$ cat config.mk
export PLATFORM = asap7
export DESIGN_NAME = fetch_unit
export DESIGN_NICKNAME = d
export VERILOG_FILES = /design/src/rtl/fetch_pkg.sv /design/src/rtl/sync_fifo.sv /design/src/rtl/fetch_unit.sv
export SDC_FILE = /design/constraint.sdc
export NUM_CORES = 1
export LEC_CHECK = 0
export ABC_AREA = 1
export BUFFER_PORTS_ARGS = -buffer_cell BUFx2_ASAP7_75t_R
export CAP_MARGIN = 20
export CORE_MARGIN = 1
export CORE_UTILIZATION = 60
export CORNER = TC
export CTS_CLUSTER_DIAMETER = 25
export DETAILED_ROUTE_END_ITERATION = 12
export GPL_TIMING_DRIVEN = 0
export MAX_ROUTING_LAYER = M5
export PLACE_DENSITY = 0.82
export SYNTH_ARGS = -nofsm -noshare
export SYNTH_HDL_FRONTEND = slang
export SYNTH_SLANG_ARGS = --single-unit
$ cat constraint.sdc
# times in ps, capacitances in fF
create_clock -name clk -period 515 [get_ports clk]
set_input_delay 51.5 -clock clk [delete_from_list [all_inputs] [get_ports clk]]
set_output_delay 51.5 -clock clk [all_outputs]
set_load 2 [all_outputs]
$ cat src/rtl/fetch_pkg.sv
// rtl/fetch_pkg.sv - shared types and constants for the instruction fetch unit
package fetch_pkg;

  localparam int DEF_XLEN    = 32;
  localparam int DEF_ADDR_W  = 32;
  localparam int INSTR_ALIGN = 4;

  // One prefetch buffer entry as seen by the decoder at the default widths
  typedef struct packed {
    logic [DEF_ADDR_W-1:0] pc;
    logic [DEF_XLEN-1:0]   instr;
  } fetch_entry_t;

  // Pointer width with one extra wrap bit so full and empty are distinguishable
  function automatic int ptr_width(input int depth);
    return $clog2(depth) + 1;
  endfunction

endpackage

$ cat src/rtl/sync_fifo.sv
// rtl/sync_fifo.sv - synchronous FIFO with wrap-bit pointers and flush
module sync_fifo
  import fetch_pkg::*;
#(
  parameter int WIDTH = 64,
  parameter int DEPTH = 4,
  localparam int PTR_W = ptr_width(DEPTH)
) (
  input  logic             clk_i,
  input  logic             rst_ni,
  input  logic             flush_i,
  input  logic             push_i,
  input  logic [WIDTH-1:0] push_data_i,
  input  logic             pop_i,
  output logic [WIDTH-1:0] head_o,
  output logic [PTR_W-1:0] count_o,
  output logic             empty_o,
  output logic             full_o
);

  localparam int IDX_W = PTR_W - 1;

  logic [WIDTH-1:0] mem_q [DEPTH];
  logic [PTR_W-1:0] wptr_q, wptr_d;
  logic [PTR_W-1:0] rptr_q, rptr_d;
  logic             do_push;
  logic             do_pop;

  assign count_o = wptr_q - rptr_q;
  assign empty_o = (wptr_q == rptr_q);
  assign full_o  = (wptr_q[IDX_W-1:0] == rptr_q[IDX_W-1:0]) &&
                   (wptr_q[IDX_W] != rptr_q[IDX_W]);
  assign head_o  = mem_q[rptr_q[IDX_W-1:0]];

  assign do_push = push_i & ~full_o & ~flush_i;
  assign do_pop  = pop_i & ~empty_o & ~flush_i;

  // Pointer next-state: flush wins over any push or pop in the same cycle
  always_comb begin
    wptr_d = wptr_q;
    rptr_d = rptr_q;
    if (flush_i) begin
      wptr_d = '0;
      rptr_d = '0;
    end else begin
      if (do_push) wptr_d = wptr_q + PTR_W'(1);
      if (do_pop)  rptr_d = rptr_q + PTR_W'(1);
    end
  end

  // Pointer registers
  always_ff @(posedge clk_i) begin
    if (!rst_ni) begin
      wptr_q <= '0;
      rptr_q <= '0;
    end else begin
      wptr_q <= wptr_d;
      rptr_q <= rptr_d;
    end
  end

  // Storage write; contents need no reset because the pointers gate visibility
  always_ff @(posedge clk_i) begin
    if (do_push) mem_q[wptr_q[IDX_W-1:0]] <= push_data_i;
  end

endmodule

$ cat src/rtl/fetch_unit.sv
// rtl/fetch_unit.sv - decoupled instruction fetch with prefetch buffer and redirect
module fetch_unit
  import fetch_pkg::*;
#(
  parameter int                XLEN     = 32,
  parameter int                ADDR_W   = 32,
  parameter int                DEPTH    = 4,
  parameter logic [ADDR_W-1:0] RESET_PC = '0
) (
  input  logic              clk,
  input  logic              reset,
  input  logic              ce,
  output logic              mem_req_valid,
  input  logic              mem_req_ready,
  output logic [ADDR_W-1:0] mem_req_addr,
  input  logic              mem_rsp_valid,
  input  logic [XLEN-1:0]   mem_rsp_data,
  input  logic              redirect_valid,
  input  logic [ADDR_W-1:0] redirect_pc,
  output logic              instr_valid,
  input  logic              instr_ready,
  output logic [XLEN-1:0]   instr_data,
  output logic [ADDR_W-1:0] instr_pc
);

  localparam int                PTR_W     = ptr_width(DEPTH);
  localparam int                ENTRY_W   = ADDR_W + XLEN;
  localparam logic [PTR_W:0]    DEPTH_EXT = (PTR_W + 1)'(DEPTH);
  localparam logic [ADDR_W-1:0] PC_STEP   = ADDR_W'(INSTR_ALIGN);
  localparam logic [ADDR_W-1:0] PC_MASK   = ~ADDR_W'(INSTR_ALIGN - 1);

  logic [ADDR_W-1:0]  fetch_pc_q, fetch_pc_d;
  logic [ADDR_W-1:0]  resp_pc_q, resp_pc_d;
  logic [PTR_W-1:0]   outstanding_q, outstanding_d;
  logic [PTR_W-1:0]   drop_q, drop_d;

  logic [PTR_W-1:0]   fifo_count;
  logic               fifo_empty;
  logic               fifo_full;
  logic [ENTRY_W-1:0] fifo_head;

  logic               credit_ok;
  logic               issue;
  logic               rsp_accept;
  logic               rsp_keep;
  logic               pop;
  logic [ADDR_W-1:0]  redirect_aligned;

  // Every issued request reserves a buffer slot, so a response always fits
  assign credit_ok     = ({1'b0, outstanding_q} + {1'b0, fifo_count}) < DEPTH_EXT;
  assign mem_req_valid = reset & ce & ~redirect_valid & credit_ok;
  assign mem_req_addr  = fetch_pc_q;
  assign issue         = mem_req_valid & mem_req_ready;

  // A response with nothing outstanding is a protocol error and is ignored
  assign rsp_accept = mem_rsp_valid & (outstanding_q != '0);
  assign rsp_keep   = rsp_accept & (drop_q == '0) & ~redirect_valid;

  assign instr_valid = ce & ~fifo_empty;
  assign pop         = instr_valid & instr_ready & ~redirect_valid;
  assign instr_pc    = fifo_empty ? '0 : fifo_head[ENTRY_W-1:XLEN];
  assign instr_data  = fifo_empty ? '0 : fifo_head[XLEN-1:0];

  assign redirect_aligned = redirect_pc & PC_MASK;

  sync_fifo #(
    .WIDTH (ENTRY_W),
    .DEPTH (DEPTH)
  ) u_fifo (
    .clk_i       (clk),
    .rst_ni      (reset),
    .flush_i     (redirect_valid),
    .push_i      (rsp_keep),
    .push_data_i ({resp_pc_q, mem_rsp_data}),
    .pop_i       (pop),
    .head_o      (fifo_head),
    .count_o     (fifo_count),
    .empty_o     (fifo_empty),
    .full_o      (fifo_full)
  );

  // Outstanding counter: issue and response in the same cycle cancel out
  always_comb begin
    outstanding_d = outstanding_q;
    if (issue && !rsp_accept) begin
      outstanding_d = outstanding_q + PTR_W'(1);
    end else if (!issue && rsp_accept) begin
      outstanding_d = outstanding_q - PTR_W'(1);
    end
  end

  // Drop counter: a redirect marks everything still in flight as stale
  always_comb begin
    drop_d = drop_q;
    if (redirect_valid) begin
      drop_d = rsp_accept ? (outstanding_q - PTR_W'(1)) : outstanding_q;
    end else if (rsp_accept && (drop_q != '0)) begin
      drop_d = drop_q - PTR_W'(1);
    end
  end

  // PC tracking for requests and for tagging kept responses
  always_comb begin
    fetch_pc_d = fetch_pc_q;
    resp_pc_d  = resp_pc_q;
    if (redirect_valid) begin
      fetch_pc_d = redirect_aligned;
      resp_pc_d  = redirect_aligned;
    end else begin
      if (issue)    fetch_pc_d = fetch_pc_q + PC_STEP;
      if (rsp_keep) resp_pc_d  = resp_pc_q + PC_STEP;
    end
  end

  // State registers
  always_ff @(posedge clk) begin
    if (!reset) begin
      fetch_pc_q    <= RESET_PC;
      resp_pc_q     <= RESET_PC;
      outstanding_q <= '0;
      drop_q        <= '0;
    end else begin
      fetch_pc_q    <= fetch_pc_d;
      resp_pc_q     <= resp_pc_d;
      outstanding_q <= outstanding_d;
      drop_q        <= drop_d;
    end
  end

  a_rsp_without_req: assert property (@(posedge clk) disable iff (!reset)
    !(mem_rsp_valid && (outstanding_q == '0)));

  a_no_overflow: assert property (@(posedge clk) disable iff (!reset)
    !(rsp_keep && fifo_full));

endmodule
==> flow_summary.yaml, run 1 <==
global_routing:
  grt_pass1_wl_um: 8880
  grt_pass1_vias: 17100
  grt-ovfl-total: 0
  grtUsageTotal_pct: 18.5
  grt_max_degree: 12
critical_path:
  start_kind: "register"
  r2r_cells: 13
  endpoint_kind: "primary output"
  path_class: "register to primary output"
  rrSetupSlack_ps: 71
  required_ps: 464
  path_cells: "BUFx3 > INVx1 > NOR2x1 > FAx1 > NAND2x1 > AOI21x1 > NOR2x1 > NAND2x2 > INVx1 > BUFx2"
  slowest_stage: "FAx1"
  worstPathArrival_ps: 426
  crit_path_max_incr_delay_ps: 71
  cp_max_fo: 6
  r2r_end: "mem_req_addr[24]$_SDFFE_PN0P_"
  r2r_start: "u_fifo.wptr_q[0]$_SDFFE_PP0P_"
sta:
  hold_viol: 0
  min_period_ps: 477
  tns_ps: 0
  clock-skew-final_ps: 6.43
  slew_headroom_pct: 71.0
  slew_viol_final: 0
  fmax_mhz: 2100
  fin_crit_sh_pct: 92.7
  tightest_slew_ps: 92.8
  setup_viol: 0
  rsz0062_at_grt: "no"
logic_synthesis:
  yosys_warnings: 1
  synthCells: 1887
  synth_area_um2: 242
  netlist_top_cells_area: "DFFHQNx1 39%, NAND2x1 12%, OA21x2 11%"
  synthDistinctLibCells: 31
  synth_seq_cells: 322
  synth-main-ff-cell: "DFFHQNx1"
  synth_top_cell_area_share_pct: 38.8
  synth-seq-area-share_pct: 38.8
  yosysTopAreaCell: "DFFHQNx1"
  async_flop_share_pct: 0
  avgSynthCellArea_um2: 0.128
pwr:
  switching_power_mw: 0.618
  power_frac_comb_pct: 26.8
  p_seq_share_pct: 46.4
  p_clk_share_pct: 26.8
  p_per_area_mw_per_mm2: 8050
  internal_power_mw: 1.59
  p_sw_share_pct: 28.0
  finalPower_mw: 2.20
  peakVddDrop_mv: 2.98
  p_leak_nw: 269
final_layout:
  layout_common_cells: "368 x BUFx2, 328 x NAND2x1, 322 x DFFHQNx1"
  final_common_cell: "BUFx2"
  diodes: 0
  fin_cells: 2355
  fin_nets: 2256
  syn_to_final_growth_pct: 13.3
  drive_above_1_share_pct: 36.6
cts:
  cts_resized: 0
  clk_pin_slew_ps: 16
  cts_made_buffers: 40
  hold_buffers: 91
  cts_setup_buffers: 0
  clock_path_buffers: 3
  cts_tree: "built"
  clockRootBuffer: "BUFx4"
  h-tree-depth: 2
  clkLatencyLatePin_ps: 99
  clock_sinks: 322
drt:
  post_drt_wl_per_cell_um: 2.45
  drc: 0
  ant_nets: 0
  vias_per_cell: 7.70
  drt_wl_total_um: 5760
  drt_iter0_drc: 289
  vias: 18100
  dr.pass1.iters: 4
placement:
  placed_cells_incl_taps: 2199
  numPortBuffers: 161
  gp_congestion: 0.670
  dp.final_hpwl_um: 4130
floorplanning:
  row_count: 74
  boundaryPins: 169
  die_h_um: 22.1
  core_um2: 400
  initial_utilization_pct: 60.4
  die_x_um: 22.1
  die-area_um2: 487
run:
  cap_violations: 0
min_path:
  worstHoldEndpoint: "mem_req_addr[5]$_SDFFE_PN0P_"
  hp-start: "redirect_valid"
  hold_path_depth: 4
  hp-class: "primary input to register"
run_status:
  status: "finished, final reports clean"
[synthesized netlist by cell type, types with 7 or more instances]
library cell,number
NAND2x1,328
DFFHQNx1,322
AO21x1,296
OA21x2,266
BUFx2,109
INVx1,99
AOI21x1,89
NOR2x1,72
AOI22x1,62
AND2x2,49
OAI21x1,45
AND3x1,32
NAND3x1,22
XOR2x2,18
BUFx3,11
BUFx6f,11
OR3x1,10
NAND2x2,9
OR4x1,8
BUFx4f,7
[flip-flops by register name, indices dropped and copies added, names as in the netlist, named ones only]
signal,count
u_fifo.mem_q,248
mem_req_addr,30
resp_pc_q,30
drop_q,3
outstanding_q,3
u_fifo.rptr_q,3
u_fifo.wptr_q,3
[layer usage]
metal  wire length [um]  track usage [%]  part of all wire [%]  vias up
M6                    0                -                     0        0
M2                 1990             31.3                    35     9830
M3                 2970             31.3                    52     1213
M7                    0                -                     0        -
M1                    -                -                     -     6941
M4                  647             3.23                    11      153
M5                  149             2.80                   2.6        0
[stage by stage]
step                setup WS, ps  util (%)  hold WS [ps]  cell area (um^2)
global placement            88.9      64.4          58.6               258
floorplan                    144         -          56.7               242
detailed placement          89.5      64.4          59.8               258
global route                28.9      68.4          3.17               274
CTS                         44.3      68.4          3.46               274
finish                      37.8      68.4          7.54               274
[worst max-delay path by stage]
stage | slack (ps) | cells after the start | startpoint | endpoint
final | 38 | 10 | u_fifo.wptr_q[0]$_SDFFE_PP0P_ | mem_req_valid
after global placement | 89 | 13 | u_fifo.wptr_q[0]$_SDFFE_PP0P_ | mem_req_addr[23]$_SDFFE_PN0P_
after floorplan | 144 | 13 | u_fifo.wptr_q[0]$_SDFFE_PP0P_ | mem_req_addr[30]$_SDFFE_PN0P_
after global routing | 29 | 10 | u_fifo.wptr_q[0]$_SDFFE_PP0P_ | mem_req_valid
after CTS | 44 | 10 | u_fifo.wptr_q[0]$_SDFFE_PP0P_ | mem_req_valid
after detailed placement | 89 | 13 | u_fifo.wptr_q[0]$_SDFFE_PP0P_ | mem_req_addr[21]$_SDFFE_PN0P_
[power by group through the flow]
| stage | clock (mW) | combinational [mW] | sequential [mW] |
|---|---|---|---|
| after detailed placement | 0 | 0.574 | 1.05 |
| after global routing | 0.617 | 0.615 | 1.03 |
| after global placement | 0 | 0.567 | 1.05 |
| after CTS | 0.591 | 0.588 | 1.02 |
| final | 0.590 | 0.591 | 1.02 |
| after floorplan | 0 | 0.504 | 1.04 |
[worst max-delay path: cells and delay by family (launching register included)]
family,cells,cell delay (ps)
flops,1,49
compound gates,1,14
simple gates,4,97
fa+ha+maj,1,71
buf+inv,4,93
[final cells by class]
| cell class | instances | area (um^2) |
|---|---|---|
| buffer | 138 | 11.3 |
| sequential | 322 | 93.9 |
| multi-input combinational | 1326 | 132 |
| clock buffer | 63 | 9.16 |
| timing repair buffer | 252 | 18.4 |
| inverter | 100 | 4.39 |
| fill | 2121 | 126 |
| clock inverter | 2 | 0.146 |
| tie | 4 | 0.175 |
| tap | 148 | 4.32 |
[cell families (layout without fill, tap and decap cells)]
| kind of cell | after synthesis | after routing | share of synthesized area [%] |
|---|---|---|---|
| AOI/OAI and AO/OA | 760 | 760 | 32.2 |
| and+or+nand+nor | 542 | 542 | 20.8 |
| DFF | 322 | 322 | 38.8 |
| buffers and inverters | 238 | 555 | 6.50 |
| xor gates and xnor gates | 23 | 23 | 1.54 |
| adders and majority gates | 1 | 1 | 0.0844 |
| other | 1 | 4 | 0.0181 |
No activity file was read; power rests on OpenSTA's default activity.
==> inputs of run 2 (changes only) <==
--- a/config.mk
+++ b/config.mk
@@ -9,13 +9,15 @@
 export BUFFER_PORTS_ARGS = -buffer_cell BUFx2_ASAP7_75t_R
 export CAP_MARGIN = 20
 export CORE_MARGIN = 1
-export CORE_UTILIZATION = 60
+export CORE_UTILIZATION = 62
 export CORNER = TC
 export CTS_CLUSTER_DIAMETER = 25
 export DETAILED_ROUTE_END_ITERATION = 12
 export GPL_TIMING_DRIVEN = 0
 export MAX_ROUTING_LAYER = M5
-export PLACE_DENSITY = 0.82
+export PLACE_DENSITY = 0.83
 export SYNTH_ARGS = -nofsm -noshare
 export SYNTH_HDL_FRONTEND = slang
+export SYNTH_HIERARCHICAL = 1
+export SYNTH_MINIMUM_KEEP_SIZE = 0
 export SYNTH_SLANG_ARGS = --single-unit
==> run 2 against run 1 <==
  * Sequential power decreased by 9%
  * Core utilization down 0.63 points
  * Count of clock-buffer cells in the layout shrank 30
  * Final cell count is 29% higher
  * Sequential share of layout area fell by 6.8 points
==> flow_summary.yaml, run 2 <==
run_status:
  status: "finished, final reports clean"
cts:
  hold_buffers: 63
  clkLatencyLatePin_ps: 92
  cts_resized: 0
  clock_path_buffers: 3
  clock_sinks: 330
  clk_pin_slew_ps: 17
  cts_setup_buffers: 0
  cts_made_buffers: 20
  h-tree-depth: 1
  clockRootBuffer: "BUFx8"
  cts_tree: "built"
placement:
  dp.final_hpwl_um: 5260
  gp_congestion: 0.679
  numPortBuffers: 132
  placed_cells_incl_taps: 2936
run:
  cap_violations: 0
floorplanning:
  row_count: 84
  die_x_um: 24.8
  die-area_um2: 614
  die_h_um: 24.8
  core_um2: 516
  boundaryPins: 169
  initial_utilization_pct: 62.5
drt:
  vias_per_cell: 7.27
  drc: 0
  drt_iter0_drc: 311
  dr.pass1.iters: 5
  highest_layer: "M5"
  routed-wl-m4_um: 632
  post_drt_wl_per_cell_um: 2.25
  m2_length_um: 2490
  ant_nets: 0
  drt_wl_total_um: 6830
  wl_m3_um: 3600
  vias: 22100
global_routing:
  grtUsageTotal_pct: 17.4
  grt_max_degree: 23
  grt_pass1_wl_um: 10700
  grt-ovfl-total: 0
  grt_pass1_vias: 21000
sta:
  fin_crit_sh_pct: 96.9
  tightest_slew_ps: 137
  tns_ps: 0
  hold_viol: 0
  fmax_mhz: 2000
  setup_viol: 0
  clock-skew-final_ps: 9.35
  rsz0062_at_grt: "no"
  min_period_ps: 499
  slew_viol_final: 0
  slew_headroom_pct: 57.1
pwr:
  finalPower_mw: 2.00
  p_leak_nw: 329
  peakVddDrop_mv: 2.59
  p_per_area_mw_per_mm2: 5710
critical_path:
  cp_max_fo: 10
  path_class: "register to primary output"
  start_kind: "register"
  worstPathArrival_ps: 448
  required_ps: 464
  endpoint_kind: "primary output"
final_layout:
  syn_to_final_growth_pct: 8.55
  multi_input_area_um2: 183
  layout_common_cells: "408 x NAND2x1, 366 x BUFx2, 350 x INVx1"
  largest_reg_flops: 256
  final_common_cell: "NAND2x1"
  fin_nets: 2925
  n_fill_cell: 2562
  drive_above_1_share_pct: 23.4
  fin_cells: 3035
  diodes: 0
  seq_area_um2: 96.2
logic_synthesis:
  synth_area_um2: 322
  synthCells: 2633
  yosys_warnings: 33
  avgSynthCellArea_um2: 0.122
min_path:
  hp-class: "primary input to register"
run 2: cell count changes in the layout (fill, tap and decap cells not counted), sizes merged, moves of 66 or more:
cell	before	now
AND2	49	115
INV	102	365
NAND2	337	414
NAND3	22	277
OA21	266	14
OAI21	45	290
run 2: worst max-delay path, stage by stage (launching register included):
cell and delay [ps]:
DFFHQNx1 83, XNOR2x2 48, NAND2x1 21, NOR2x1 26
INVx1 22, BUFx2 47, BUFx2 47, AND2x2 31
BUFx2 23
run 2: worst paths after layout:
kind	slack [ps]	endpoint	from	cells after the start
worst max register to register	87	u_fifo/mem_q[2][36]$_DFFE_PP_	outstanding_q[0]$_SDFFE_PN0P_	13
worst max-delay path	16	instr_pc[15]	u_fifo/rptr_q[1]$_SDFFE_PP0P_	8
worst min-delay path	10	resp_pc_q[5]$_SDFFE_PN0P_	reset	3
worst min register to register	63	u_fifo/mem_q[3][39]$_DFFE_PP_	u_fifo/mem_q[3][39]$_DFFE_PP_	3
run 2: routing by layer:
layer	vias up	track usage [%]
M7	-	-
M3	1206	29.8
M5	0	1.82
M2	12000	30.4
M6	0	-
M1	8753	-
M4	121	2.09
run 2: final cells by class:
class,instances,area share [%]
clock inverter,3,0.142
tie,4,0.0501
multi-input combinational,1687,52.4
timing repair buffer,195,4.07
inverter,363,4.61
clock buffer,33,2.23
buffer,252,7.58
sequential,330,27.5
tap,168,1.40
run 2: power by group:
part | switching (mW) | internal, mW
sequential | 0.0438 | 0.883
clock | 0.278 | 0.311
combinational | 0.256 | 0.225
run 2: through the flow:
stage	setup slack (ps)	hold WS (ps)	utilization (%)	cell area (um^2)
floorplan	146	61.4	-	322
global placement	102	62.5	65.3	337
detailed placement	96.3	62.8	65.3	337
CTS	14.0	5.16	67.8	350
global route	2.98	7.50	67.8	350
finish	15.9	9.64	67.8	350
